==> config.mk <==
export PLATFORM = asap7
export DESIGN_NAME = tlul_gpio_slave_flat
export DESIGN_NICKNAME = d
export VERILOG_FILES = /design/src/rtl/tlul_pkg.sv /design/src/rtl/tlul_gpio_slave_if.sv /design/src/rtl/tlul_sync2.sv /design/src/rtl/tlul_gpio_slave.sv /design/src/flat_wrapper.sv
export SDC_FILE = /design/constraint.sdc
export NUM_CORES = 1
export LEC_CHECK = 0
export BUFFER_PORTS_ARGS = -buffer_cell BUFx2_ASAP7_75t_R
export CAP_MARGIN = 20
export CORE_MARGIN = 1
export CORE_UTILIZATION = 53
export CORNER = WC
export CTS_BUF_LIST = BUFx8_ASAP7_75t_R
export DETAILED_ROUTE_END_ITERATION = 8
export HOLD_SLACK_MARGIN = 6.0
export PLACE_DENSITY = 0.8
export SLEW_MARGIN = 25
export SYNTH_ARGS = -nofsm -noshare
export SYNTH_HDL_FRONTEND = slang
export SYNTH_SLANG_ARGS = --single-unit
==> constraint.sdc <==
# times in ps, capacitances in fF
create_clock -name clk -period 410 [get_ports clk]
set_clock_uncertainty 10 [all_clocks]
set_input_delay 20.5 -clock clk [delete_from_list [all_inputs] [get_ports clk]]
set_output_delay 20.5 -clock clk [all_outputs]
set_load 2 [all_outputs]
==> src/rtl/tlul_pkg.sv <==
// Shared TL-UL constants, default widths and GPIO register offsets.
package tlul_pkg;

  localparam int unsigned TlAddrWidth = 32;
  localparam int unsigned TlDataWidth = 32;
  localparam int unsigned TlSrcWidth  = 2;
  localparam int unsigned TlSinkWidth = 1;

  // A-channel opcodes
  localparam logic [2:0] OpPutFullData    = 3'd0;
  localparam logic [2:0] OpPutPartialData = 3'd1;
  localparam logic [2:0] OpGet            = 3'd4;

  // D-channel opcodes
  localparam logic [2:0] OpAccessAck      = 3'd0;
  localparam logic [2:0] OpAccessAckData  = 3'd1;

  // GPIO register offsets within the 4 KiB region
  localparam logic [11:0] OffDataOut   = 12'h000;
  localparam logic [11:0] OffDataIn    = 12'h004;
  localparam logic [11:0] OffDir       = 12'h008;
  localparam logic [11:0] OffIntrEn    = 12'h00C;
  localparam logic [11:0] OffIntrState = 12'h010;

  typedef enum logic {StIdle, StResp} gpio_state_e;

endpackage

==> src/rtl/tlul_gpio_slave_if.sv <==
// TL-UL A/D channel bundle between a host and the GPIO slave.
interface tlul_gpio_slave_if
  import tlul_pkg::*;
#(
  parameter int unsigned ADDR_WIDTH = TlAddrWidth,
  parameter int unsigned SRC_WIDTH  = TlSrcWidth,
  parameter int unsigned SINK_WIDTH = TlSinkWidth
);
  logic                  a_valid;
  logic                  a_ready;
  logic [2:0]            a_opcode;
  logic [2:0]            a_param;
  logic [2:0]            a_size;
  logic [SRC_WIDTH-1:0]  a_source;
  logic [ADDR_WIDTH-1:0] a_address;
  logic [3:0]            a_mask;
  logic [31:0]           a_data;

  logic                  d_valid;
  logic                  d_ready;
  logic [2:0]            d_opcode;
  logic [2:0]            d_param;
  logic [2:0]            d_size;
  logic [SRC_WIDTH-1:0]  d_source;
  logic [SINK_WIDTH-1:0] d_sink;
  logic [31:0]           d_data;
  logic                  d_error;

  modport master (
    output a_valid, a_opcode, a_param, a_size, a_source, a_address, a_mask, a_data, d_ready,
    input  a_ready, d_valid, d_opcode, d_param, d_size, d_source, d_sink, d_data, d_error
  );

  modport slave (
    input  a_valid, a_opcode, a_param, a_size, a_source, a_address, a_mask, a_data, d_ready,
    output a_ready, d_valid, d_opcode, d_param, d_size, d_source, d_sink, d_data, d_error
  );
endinterface

==> src/rtl/tlul_sync2.sv <==
// Two-flop synchroniser for asynchronous level inputs.
module tlul_sync2 #(
  parameter int unsigned WIDTH = 1
) (
  input  logic             clk,
  input  logic             reset,
  input  logic [WIDTH-1:0] d_i,
  output logic [WIDTH-1:0] q_o
);
  logic [WIDTH-1:0] meta_q, meta_d, sync_q, sync_d;

  // Next state: shift the input through the two stages.
  always_comb begin
    meta_d = d_i;
    sync_d = meta_q;
  end

  // Synchroniser stages, cleared by synchronous reset.
  always_ff @(posedge clk) begin
    if (reset) begin
      meta_q <= '0;
      sync_q <= '0;
    end else begin
      meta_q <= meta_d;
      sync_q <= sync_d;
    end
  end

  assign q_o = sync_q;
endmodule

==> src/rtl/tlul_gpio_slave.sv <==
// TL-UL GPIO slave: output data/direction registers, synchronised inputs and
// rising-edge interrupts, one outstanding transaction at a time.
module tlul_gpio_slave
  import tlul_pkg::*;
#(
  parameter int unsigned           ADDR_WIDTH = TlAddrWidth,
  parameter int unsigned           DATA_WIDTH = TlDataWidth,
  parameter int unsigned           SRC_WIDTH  = TlSrcWidth,
  parameter int unsigned           SINK_WIDTH = TlSinkWidth,
  parameter int unsigned           GPIO_WIDTH = 32,
  parameter logic [ADDR_WIDTH-1:0] BASE_ADDR  = '0,
  parameter logic [ADDR_WIDTH-1:0] BASE_MASK  = ADDR_WIDTH'(32'hFFFF_F000)
) (
  input  logic                  clk,
  input  logic                  reset,
  tlul_gpio_slave_if.slave      tl,
  input  logic [GPIO_WIDTH-1:0] gpio_in,
  output logic [GPIO_WIDTH-1:0] gpio_out,
  output logic [GPIO_WIDTH-1:0] gpio_oe,
  output logic                  intr
);
  localparam logic [DATA_WIDTH-1:0] GpioMask = DATA_WIDTH'((64'd1 << GPIO_WIDTH) - 64'd1);

  gpio_state_e           state_q, state_d;
  logic [DATA_WIDTH-1:0] data_out_q, data_out_d, dir_q, dir_d;
  logic [DATA_WIDTH-1:0] intr_en_q, intr_en_d, intr_state_q, intr_state_d;
  logic [DATA_WIDTH-1:0] gpio_prev_q, gpio_prev_d;
  logic                  intr_q, intr_d;
  logic                  d_valid_q, d_valid_d, d_error_q, d_error_d;
  logic [2:0]            d_opcode_q, d_opcode_d, d_size_q, d_size_d;
  logic [SRC_WIDTH-1:0]  d_source_q, d_source_d;
  logic [DATA_WIDTH-1:0] d_data_q, d_data_d;

  logic                  accept, op_ok, is_put, misaligned, base_hit, reg_hit, err, wr_en;
  logic [11:0]           reg_off;
  logic [DATA_WIDTH-1:0] wmask, rdata, sync_ext, rise;
  logic [GPIO_WIDTH-1:0] gpio_sync;

  tlul_sync2 #(.WIDTH(GPIO_WIDTH)) u_sync (
    .clk   (clk),
    .reset (reset),
    .d_i   (gpio_in),
    .q_o   (gpio_sync)
  );

  assign sync_ext = DATA_WIDTH'(gpio_sync);
  assign rise     = sync_ext & ~gpio_prev_q;

  // Ready depends only on state and reset, never on a_valid.
  assign tl.a_ready = (state_q == StIdle) && !reset;
  assign accept     = tl.a_valid && tl.a_ready;

  // Request decode: legality checks and register read mux.
  always_comb begin
    // Sub-word accesses address the containing word register.
    reg_off    = {tl.a_address[11:2], 2'b00};
    op_ok      = tl.a_opcode inside {OpGet, OpPutFullData, OpPutPartialData};
    is_put     = (tl.a_opcode == OpPutFullData) || (tl.a_opcode == OpPutPartialData);
    misaligned = 1'b0;
    case (tl.a_size)
      3'd1:    misaligned = tl.a_address[0];
      3'd2:    misaligned = |tl.a_address[1:0];
      default: misaligned = 1'b0;
    endcase
    base_hit = (tl.a_address & BASE_MASK) == BASE_ADDR;
    reg_hit  = 1'b1;
    rdata    = '0;
    unique case (reg_off)
      OffDataOut:   rdata = data_out_q;
      OffDataIn:    rdata = sync_ext;
      OffDir:       rdata = dir_q;
      OffIntrEn:    rdata = intr_en_q;
      OffIntrState: rdata = intr_state_q;
      default:      reg_hit = 1'b0;
    endcase
    err   = !op_ok || (tl.a_size > 3'd2) || misaligned || !base_hit || !reg_hit;
    wr_en = accept && !err && is_put;
    wmask = {{8{tl.a_mask[3]}}, {8{tl.a_mask[2]}}, {8{tl.a_mask[1]}}, {8{tl.a_mask[0]}}};
  end

  // Register writes, edge detection and interrupt level.
  always_comb begin
    data_out_d   = data_out_q;
    dir_d        = dir_q;
    intr_en_d    = intr_en_q;
    intr_state_d = intr_state_q;
    if (wr_en) begin
      case (reg_off)
        OffDataOut:   data_out_d = ((data_out_q & ~wmask) | (tl.a_data & wmask)) & GpioMask;
        OffDir:       dir_d = ((dir_q & ~wmask) | (tl.a_data & wmask)) & GpioMask;
        OffIntrEn:    intr_en_d = ((intr_en_q & ~wmask) | (tl.a_data & wmask)) & GpioMask;
        OffIntrState: intr_state_d = intr_state_q & ~(tl.a_data & wmask);
        default:      ;
      endcase
    end
    // A new edge wins over a simultaneous clear.
    intr_state_d = (intr_state_d | rise) & GpioMask;
    gpio_prev_d  = sync_ext;
    intr_d       = |(intr_state_q & intr_en_q);
  end

  // Transaction FSM and registered D-channel fields.
  always_comb begin
    state_d    = state_q;
    d_valid_d  = d_valid_q;
    d_opcode_d = d_opcode_q;
    d_size_d   = d_size_q;
    d_source_d = d_source_q;
    d_data_d   = d_data_q;
    d_error_d  = d_error_q;
    unique case (state_q)
      StIdle: begin
        if (accept) begin
          state_d    = StResp;
          d_valid_d  = 1'b1;
          d_opcode_d = (tl.a_opcode == OpGet) ? OpAccessAckData : OpAccessAck;
          d_size_d   = tl.a_size;
          d_source_d = tl.a_source;
          d_error_d  = err;
          d_data_d   = ((tl.a_opcode == OpGet) && !err) ? rdata : '0;
        end
      end
      StResp: begin
        if (tl.d_ready) begin
          state_d   = StIdle;
          d_valid_d = 1'b0;
        end
      end
      default: state_d = StIdle;
    endcase
  end

  // All state, cleared by synchronous reset; a pending response is dropped.
  always_ff @(posedge clk) begin
    if (reset) begin
      state_q      <= StIdle;
      data_out_q   <= '0;
      dir_q        <= '0;
      intr_en_q    <= '0;
      intr_state_q <= '0;
      gpio_prev_q  <= '0;
      intr_q       <= 1'b0;
      d_valid_q    <= 1'b0;
      d_opcode_q   <= '0;
      d_size_q     <= '0;
      d_source_q   <= '0;
      d_data_q     <= '0;
      d_error_q    <= 1'b0;
    end else begin
      state_q      <= state_d;
      data_out_q   <= data_out_d;
      dir_q        <= dir_d;
      intr_en_q    <= intr_en_d;
      intr_state_q <= intr_state_d;
      gpio_prev_q  <= gpio_prev_d;
      intr_q       <= intr_d;
      d_valid_q    <= d_valid_d;
      d_opcode_q   <= d_opcode_d;
      d_size_q     <= d_size_d;
      d_source_q   <= d_source_d;
      d_data_q     <= d_data_d;
      d_error_q    <= d_error_d;
    end
  end

  assign tl.d_valid  = d_valid_q;
  assign tl.d_opcode = d_opcode_q;
  assign tl.d_param  = '0;
  assign tl.d_size   = d_size_q;
  assign tl.d_source = d_source_q;
  assign tl.d_sink   = '0;
  assign tl.d_data   = d_data_q;
  assign tl.d_error  = d_error_q;

  assign gpio_out = data_out_q[GPIO_WIDTH-1:0];
  assign gpio_oe  = dir_q[GPIO_WIDTH-1:0];
  assign intr     = intr_q;
endmodule

==> src/flat_wrapper.sv <==
// flat-port wrapper written by rule: the top's interface ports become plain ports
module tlul_gpio_slave_flat import tlul_pkg::*;
#(
  parameter int unsigned           ADDR_WIDTH = TlAddrWidth,
  parameter int unsigned           DATA_WIDTH = TlDataWidth,
  parameter int unsigned           SRC_WIDTH  = TlSrcWidth,
  parameter int unsigned           SINK_WIDTH = TlSinkWidth,
  parameter int unsigned           GPIO_WIDTH = 32,
  parameter logic [ADDR_WIDTH-1:0] BASE_ADDR  = '0,
  parameter logic [ADDR_WIDTH-1:0] BASE_MASK  = ADDR_WIDTH'(32'hFFFF_F000)
)
  (clk, reset, gpio_in, gpio_out, gpio_oe, intr, tl_a_valid, tl_a_opcode, tl_a_param, tl_a_size, tl_a_source, tl_a_address, tl_a_mask, tl_a_data, tl_d_ready, tl_a_ready, tl_d_valid, tl_d_opcode, tl_d_param, tl_d_size, tl_d_source, tl_d_sink, tl_d_data, tl_d_error);
  tlul_gpio_slave_if #(.ADDR_WIDTH(ADDR_WIDTH), .SRC_WIDTH(SRC_WIDTH), .SINK_WIDTH(SINK_WIDTH)) tl_i ();
  input  logic clk;
  input  logic reset;
  input  logic [GPIO_WIDTH-1:0] gpio_in;
  output logic [GPIO_WIDTH-1:0] gpio_out;
  output logic [GPIO_WIDTH-1:0] gpio_oe;
  output logic intr;
  input wire logic [$bits(tl_i.a_valid)-1:0] tl_a_valid;
  input wire logic [$bits(tl_i.a_opcode)-1:0] tl_a_opcode;
  input wire logic [$bits(tl_i.a_param)-1:0] tl_a_param;
  input wire logic [$bits(tl_i.a_size)-1:0] tl_a_size;
  input wire logic [$bits(tl_i.a_source)-1:0] tl_a_source;
  input wire logic [$bits(tl_i.a_address)-1:0] tl_a_address;
  input wire logic [$bits(tl_i.a_mask)-1:0] tl_a_mask;
  input wire logic [$bits(tl_i.a_data)-1:0] tl_a_data;
  input wire logic [$bits(tl_i.d_ready)-1:0] tl_d_ready;
  output wire logic [$bits(tl_i.a_ready)-1:0] tl_a_ready;
  output wire logic [$bits(tl_i.d_valid)-1:0] tl_d_valid;
  output wire logic [$bits(tl_i.d_opcode)-1:0] tl_d_opcode;
  output wire logic [$bits(tl_i.d_param)-1:0] tl_d_param;
  output wire logic [$bits(tl_i.d_size)-1:0] tl_d_size;
  output wire logic [$bits(tl_i.d_source)-1:0] tl_d_source;
  output wire logic [$bits(tl_i.d_sink)-1:0] tl_d_sink;
  output wire logic [$bits(tl_i.d_data)-1:0] tl_d_data;
  output wire logic [$bits(tl_i.d_error)-1:0] tl_d_error;
  assign tl_i.a_valid = tl_a_valid;
  assign tl_i.a_opcode = tl_a_opcode;
  assign tl_i.a_param = tl_a_param;
  assign tl_i.a_size = tl_a_size;
  assign tl_i.a_source = tl_a_source;
  assign tl_i.a_address = tl_a_address;
  assign tl_i.a_mask = tl_a_mask;
  assign tl_i.a_data = tl_a_data;
  assign tl_i.d_ready = tl_d_ready;
  assign tl_a_ready = tl_i.a_ready;
  assign tl_d_valid = tl_i.d_valid;
  assign tl_d_opcode = tl_i.d_opcode;
  assign tl_d_param = tl_i.d_param;
  assign tl_d_size = tl_i.d_size;
  assign tl_d_source = tl_i.d_source;
  assign tl_d_sink = tl_i.d_sink;
  assign tl_d_data = tl_i.d_data;
  assign tl_d_error = tl_i.d_error;
  tlul_gpio_slave #(.ADDR_WIDTH(ADDR_WIDTH), .DATA_WIDTH(DATA_WIDTH), .SRC_WIDTH(SRC_WIDTH), .SINK_WIDTH(SINK_WIDTH), .GPIO_WIDTH(GPIO_WIDTH), .BASE_ADDR(BASE_ADDR), .BASE_MASK(BASE_MASK)) u_core (.clk(clk), .reset(reset), .tl(tl_i), .gpio_in(gpio_in), .gpio_out(gpio_out), .gpio_oe(gpio_oe), .intr(intr));
endmodule
==> results of run 1 <==
==> final timing paths <==
path	to	start	cells after the start	slack, ps
setup / recovery	u_core.intr_state_q[27]	u_core.state_q	5	-10
hold / removal	u_core.tl.d_data[14]	tl_a_opcode[0]	5	12
hold reg to reg	u_core.u_sync.q_o[26]	u_core.u_sync.meta_q[26]	1	57
setup reg to reg	u_core.intr_state_q[27]	u_core.state_q	5	-10
==> per-layer routing <==
layer  share of wire  up-vias
M1                 -     5128
M2              0.34     7126
M3              0.48     1178
M4              0.14      184
M5             0.040        2
M6           0.00090        0
M7                 0        -
==> kinds of logic after synthesis <==
| family | after synthesis |
|---|---|
| AO/OA/AOI/OAI | 389 |
| buffers and inverters | 407 |
| flip-flops | 266 |
| other | 1 |
| AND/OR/NAND/NOR | 257 |
==> cells in the mapped netlist <==
cell | count | area, µm²
OA22x2 | 33 | 4.81
BUFx3 | 107 | 9.36
AO32x1 | 32 | 3.73
OAI21x1 | 96 | 11.2
NOR2x1 | 66 | 5.77
DFFHQNx1 | 266 | 77.6
AND3x1 | 1 | 0.0875
OA21x2 | 11 | 1.12
OR2x2 | 30 | 2.62
OR4x1 | 33 | 3.37
OR5x1 | 11 | 1.28
AO21x1 | 40 | 3.50
TIELOx1 | 1 | 0.0437
OR3x1 | 67 | 5.86
INVx1 | 180 | 7.87
OAI22x1 | 48 | 7.00
OA211x2 | 129 | 15.0
BUFx6f | 4 | 0.583
AND2x2 | 48 | 4.20
BUFx12f | 1 | 0.262
BUFx2 | 115 | 8.38
NAND2x1 | 1 | 0.0875
==> registers in the layout (all words and copies together), names as in the netlist, 3 cells and up <==
register,cells
u_core.intr_en_q,32
u_core.u_sync.meta_q,32
u_core.gpio_out,32
u_core.tl.d_size,3
u_core.gpio_oe,32
u_core.u_sync.q_o,32
u_core.tl.d_data,32
u_core.intr_state_q,32
u_core.gpio_prev_q,32
==> cell type report <==
class / count / area [µm²] / share of cell area
multi-input cells: 646 / 70.5 / 0.334
repair buffers: 554 / 43.3 / 0.205
inverters: 180 / 7.95 / 0.0376
clock buffers: 40 / 7.00 / 0.0331
well taps: 132 / 3.85 / 0.0182
clock inverters: 17 / 0.919 / 0.00435
flip-flops and latches: 266 / 77.6 / 0.367
tie cells: 6 / 0.262 / 0.00124
==> per-stage QoR <==
step	cells	instance area, µm²	hold WS, ps	utilization
floorplan	1325	176	20.1	-
global placement	1521	182	46.0	0.567
detailed placement	1521	182	45.9	0.567
CTS	1837	210	7.69	0.653
global route	1841	211	10.4	0.658
finish	1841	211	12.1	0.658
==> power groups by stage <==
stage | sequential, mW | combinational [mW] | clock (mW)
finish | 0.631 | 0.111 | 0.478
global placement | 0.651 | 0.0736 | 0
CTS | 0.632 | 0.107 | 0.475
detailed placement | 0.651 | 0.0743 | 0
global route | 0.632 | 0.116 | 0.498
floorplan | 0.649 | 0.0533 | 0
==> worst min-delay path, stage by stage <==
cell and delay [ps]:
BUFx2 21, OR4x1 32, OR2x6 45, BUFx12f 31, OAI22x1 14
==> what timing repair did <==
item | in CTS | in global routing
endpoints found under the setup margin | 78 | 101
setup buffers | 2 | 0
pin swaps | 19 | 10
endpoints found under the hold margin | 176 | 13
gates cloned | 2 | 0
hold buffers | 255 | 2
gates resized for setup | 11 | 16
==> impl_results.md, run 1 <==
* Worst path cell trace: INVx2, OR5x1, OR5x2, OR3x1, AO32x1
* Fmax at 2380 MHz
* Via density at 7.40
* Max VDD drop at 2.22 mV
* Min cycle time layout at 420 ps
* GR M3 Demand/Resource at 0.268
* CP Launch Type: flip-flop
* FILL cells at 1507
* Clk network pwr share at 0.392
* 1st-iter DRT viols at 340
* HP Class: in2reg
* Reg clk slew, reported paths at 25 ps
* Max-slew headroom at 0.533
* Crit path max-delay cell type: OR5x2
* Sum Neg Setup Slack at -283 ps
* Die width at 20.1 µm
* Final wirelength at 4440 µm
* Warning count from the yosys run at 1
* Max-Cap Viols at 0
* I/O Buffers at 217
* Adder-cell share of the synthesized area at 0
* Slew @ Worst Pin at 149 ps
* Reg power frac at 0.517
* Clock Latency Late Sink at 123 ps
* TritonCTS buffer count at 31
* Most frequent cells in the layout: BUFx2 (515), DFFHQNx1 (266), INVx1 (185)
* Yosys reg bits at 266
* DR DRC count at 0
* WL/cell at 2.41 µm
* Post-synthesis xor/xnor area fraction at 0
* Combinational Power Share at 0.091
* Power Density at 5770 nW/µm²
* Root buf cell: BUFx8
* Synth Cell Area at 174 µm²
* Largest family of logic cells by synthesized area: compound AO/OA/AOI/OAI gates
* First-pass GRT wire length at 6700 µm
* Clock Path Buffers at 3
* Synth Instances at 1320
* Worst setup path class: reg2reg
* DR WL M3 at 2150 µm
* Most common cell after layout, fill and taps aside: BUFx2
* # diodes at 0
* CTS tree: built
* Critical path's top delay family: simple AND/OR/NAND/NOR gates
* M4 Wirelength at 611 µm
* Via count at 13600
* Congestion Overflow GR at 0
* P_sw at 0.272 mW
* Largest net degree at the start of global routing at 85
* H-Tree Depth at 1
* Leakage at 2840 nW
* Buf/Inv on CP at 1
* WP data required at 513 ps
* Synthesized area per cell at 0.132 µm²
* Failing checks: setup timing
* Core ar. at 321 µm²
* GP Congestion at 0.596
* GR peak layer: M2
* Pwr Total at 1.22 mW
* Initial cell density of the core at 0.541
* Vias in the first global route at 12800
* # clock sinks at 266
* Internal at 0.945 mW
* Final setup violation count at 57
* Status: complete, but fails checks
* Fin nets at 1800
* Drt first pass iters at 4
* Crit share post-route at 1.03
* Slew Limit Fails at 0
* I/O pin count at 227
* # rows at 66
* Die span in y at 20.1 µm
* Simple-gate share of the synthesized area at 0.134
* RSZ-0062 raised after global routing: yes
* Wire length on M2 at 1490 µm
* Area grow syn2layout at 21.6%
* Net Sw Frac at 0.223
* Critical Path AT at 524 ps
* Max incr delay on CP at 106 ps
* Tot GR Track Use at 0.129
* DP Worst Slack at -63.8 ps
* Detail Route Antenna Nets at 0
* Seq/Total Area, Yosys at 0.446
* Compound-Gate Fraction of Synth Area at 0.267
* Final worst slack at -10.4 ps
* CP Max Fanout at 8
* Detailed Place HPWL at 3000 µm
* Share of cells above drive strength 1 at 0.507
* M2 usage at 0.289
* Critical Path End Type: flip-flop
* Synth cell types at 22
* Final hold vios at 0
* Area of the die at 404 µm²
* M4 Track Usage GR at 0.0361
Power figures use the tool's default switching activity.
==> inputs of run 2 (changes only) <==
--- a/config.mk
+++ b/config.mk
@@ -5,16 +5,17 @@
 export SDC_FILE = /design/constraint.sdc
 export NUM_CORES = 1
 export LEC_CHECK = 0
+export ABC_AREA = 1
 export BUFFER_PORTS_ARGS = -buffer_cell BUFx2_ASAP7_75t_R
 export CAP_MARGIN = 20
 export CORE_MARGIN = 1
-export CORE_UTILIZATION = 53
+export CORE_UTILIZATION = 54
 export CORNER = WC
 export CTS_BUF_LIST = BUFx8_ASAP7_75t_R
 export DETAILED_ROUTE_END_ITERATION = 8
 export HOLD_SLACK_MARGIN = 6.0
-export PLACE_DENSITY = 0.8
-export SLEW_MARGIN = 25
+export PLACE_DENSITY = 0.81
+export SLEW_MARGIN = 20
 export SYNTH_ARGS = -nofsm -noshare
 export SYNTH_HDL_FRONTEND = slang
 export SYNTH_SLANG_ARGS = --single-unit
==> impl_results.md, run 2 <==
* Seq/Total Area, Yosys at 0.404 (was 0.446)
* 1st-iter DRT viols at 218 (was 340)
* Reg area at 77.6 µm² (unchanged)
* Via count at 14800 (was 13600)
* Leakage at 2990 nW (was 2840 nW)
* Warning count from the yosys run at 1 (unchanged)
* Fin util at 0.679 (was 0.658)
* Drt first pass iters at 6 (was 4)
* Share of cells above drive strength 1 at 0.355 (was 0.507)
* GP Congestion at 0.566 (was 0.596)
* Synth top cells by count: DFFHQNx1 (266), INVx1 (184), AOI21x1 (165) (was DFFHQNx1 (266), INVx1 (180), OA211x2 (129))
* HP Class: in2reg (unchanged)
* Congestion Overflow GR at 0 (unchanged)
* Reg clk slew, reported paths at 22 ps (was 25 ps)
* Detail Route Antenna Nets at 0 (unchanged)
* Min cycle time layout at 399 ps (was 420 ps)
* M4 Track Usage GR at 0.0397 (was 0.0361)
* M2 usage at 0.296 (was 0.289)
* Crit path max-delay cell type: DFFHQNx1 (was OR5x2)
* Worst path cell trace: AND3x2, AND3x4, NAND3x2, NOR2x2, BUFx6f, NAND3x1, AOI21x1 (was INVx2, OR5x1, OR5x2, OR3x1, AO32x1)
* Final worst slack at 10.7 ps (was -10.4 ps)
* Critical Path AT at 474 ps (was 524 ps)
* Synth Instances at 1422 (was 1320)
* CP Max Fanout at 11 (was 8)
* Status: finished, final reports clean (was complete, but fails checks)
* # clock sinks at 266 (unchanged)
* DR DRC count at 0 (unchanged)
* GR M3 Demand/Resource at 0.277 (was 0.268)
* Fmax at 2500 MHz (was 2380 MHz)
* Yosys top cell area share at 0.404 (was 0.446)
* Critical path's top delay family: simple AND/OR/NAND/NOR gates (unchanged)
* Slew @ Worst Pin at 234 ps (was 149 ps)
* Synthesized area per cell at 0.135 µm² (was 0.132 µm²)
* FILL cells at 1623 (was 1507)
* Critical Path End Type: flip-flop (unchanged)
* # diodes at 0 (unchanged)
* Crit share post-route at 0.974 (was 1.03)
* Max incr delay on CP at 80 ps (was 106 ps)
* Tot GR Track Use at 0.132 (was 0.129)
* Final hold slack at 7.27 ps (was 12.1 ps)
* Area after DPL at 211 µm² (was 182 µm²)
* TritonCTS buffer count at 34 (was 31)
* CP Launch Type: flip-flop (unchanged)
* H-Tree Depth at 2 (was 1)
* Fin nets at 2001 (was 1800)
* First-pass GRT wire length at 7330 µm (was 6700 µm)
* Dominant cell type by area after synthesis: DFFHQNx1 (unchanged)
* Final instance area at 238 µm² (was 211 µm²)
* RSZ-0062 raised after global routing: yes (unchanged)
* Via density at 7.25 (was 7.40)
* Slew Limit Fails at 0 (unchanged)
* Root buf cell: BUFx8 (unchanged)
* Yosys reg bits at 266 (unchanged)
* Worst setup path class: reg2reg (unchanged)
* Final hold vios at 0 (unchanged)
* I/O Buffers at 217 (unchanged)
* Most common cell in the synthesized netlist: DFFHQNx1 (unchanged)
* Synth top area cells: DFFHQNx1 (40%), AOI21x1 (10%), NAND3x1 (9.5%), OAI21x1 (8.3%), NOR2x1 (4.4%) (was DFFHQNx1 (45%), OA211x2 (8.7%), OAI21x1 (6.4%), BUFx3 (5.4%), BUFx2 (4.8%))
* Area grow syn2layout at 23.9% (was 21.6%)
* Synth Cell Area at 192 µm² (was 174 µm²)
* CTS tree: built (unchanged)
* Initial cell density of the core at 0.548 (was 0.541)
* Final setup violation count at 0 (was 57)
* Max-slew headroom at 0.270 (was 0.533)
* Die span in y at 20.8 µm (was 20.1 µm)
* Most frequent cells in the layout: BUFx2 (484), DFFHQNx1 (266), INVx1 (190) (was BUFx2 (515), DFFHQNx1 (266), INVx1 (185))
* Clock Latency Late Sink at 115 ps (was 123 ps)
* Clock Path Buffers at 3 (unchanged)
* Largest net degree at the start of global routing at 73 (was 85)
* Most common cell after layout, fill and taps aside: BUFx2 (unchanged)
* Area of the die at 435 µm² (was 404 µm²)
* Synth cell types at 31 (was 22)
* I/O pin count at 227 (unchanged)
* Max-Cap Viols at 0 (unchanged)
* Power Density at 5350 nW/µm² (was 5770 nW/µm²)
* WP data required at 484 ps (was 513 ps)
* Detailed Place HPWL at 3080 µm (was 3000 µm)
* Area of the multi-input gates at 96.7 µm² (was 70.5 µm²)
* Vias in the first global route at 14200 (was 12800)
* DP Worst Slack at -12.9 ps (was -63.8 ps)
* Buf/Inv on CP at 1 (unchanged)
* Max VDD drop at 2.06 mV (was 2.22 mV)
* Top_reg_cell synth: DFFHQNx1 (unchanged)
* # rows at 69 (was 66)
* WL/cell at 2.32 µm (was 2.41 µm)
* Final wirelength at 4740 µm (was 4440 µm)
* GR peak layer: M2 (unchanged)
* FFs w/ async S/R, synth at 0 (unchanged)
* Core ar. at 350 µm² (was 321 µm²)
* Die width at 20.8 µm (was 20.1 µm)
-- run 2: area by class of cell --
cell class,instances,area share
inverter,189,0.0355
sequential,266,0.326
multi-input combinational,854,0.407
tap,138,0.0169
clock buffer,45,0.0331
timing repair buffer,535,0.177
tie,6,0.00110
clock inverter,13,0.00282
-- run 2: worst min-delay path, stage by stage --
cell and delay, ps:
BUFx2 24, BUFx2 30, BUFx2 36, NAND3x1 25, AOI21x1 15
-- run 2: cell families (layout without fill, tap and decap cells) --
kind of cell    Yosys count  count (layout)  share of synthesized area
compound gates          439             439                      0.262
simple gates            415             415                      0.242
buf+inv                 301             782                     0.0917
other cells               1               6                   0.000228
flops                   266             266                      0.404
-- run 2: through the flow --
step                setup TNS (ps)  std cells  total power [mW]
floorplan                        0       1427             0.713
global placement             -94.0       1738             0.744
detailed placement            -355       1738             0.745
CTS                              0       2045              1.27
global route                 -1.19       2046              1.30
finish                           0       2046              1.27
-- run 2: worst paths after layout --
kind | from | slack [ps] | to | depth (start not counted)
max reg2reg | u_core.state_q | 11 | u_core.gpio_out[4] | 7
min | tl_a_data[0] | 7 | u_core.gpio_out[0] | 5
min reg2reg | u_core.u_sync.meta_q[5] | 57 | u_core.u_sync.q_o[5] | 1
max | u_core.state_q | 11 | u_core.gpio_out[4] | 7
-- run 2: power breakdown --
group          internal, mW  total, mW  switching, mW
Combinational        0.0571      0.130         0.0708
Clock                 0.295      0.511          0.215
Sequential            0.621      0.631        0.00943
-- run 2: repair_timing --
action                                  4_1_cts  5_1_grt
resized for setup                             3        5
endpoints found under the setup margin        1       37
hold buffers                                247        0
setup buffers                                 1        1
pin swaps                                     0        1
endpoints found under the hold margin       185        0
cloned                                        1        0
-- run 2: routing by layer --
metal / routed length (µm) / vias up / part of all wire
M7: 0 / - / 0
M6: 0 / 0 / 0
M5: 146 / 0 / 0.031
M4: 683 / 167 / 0.14
M3: 2350 / 1139 / 0.49
M2: 1570 / 7904 / 0.33
M1: - / 5617 / -
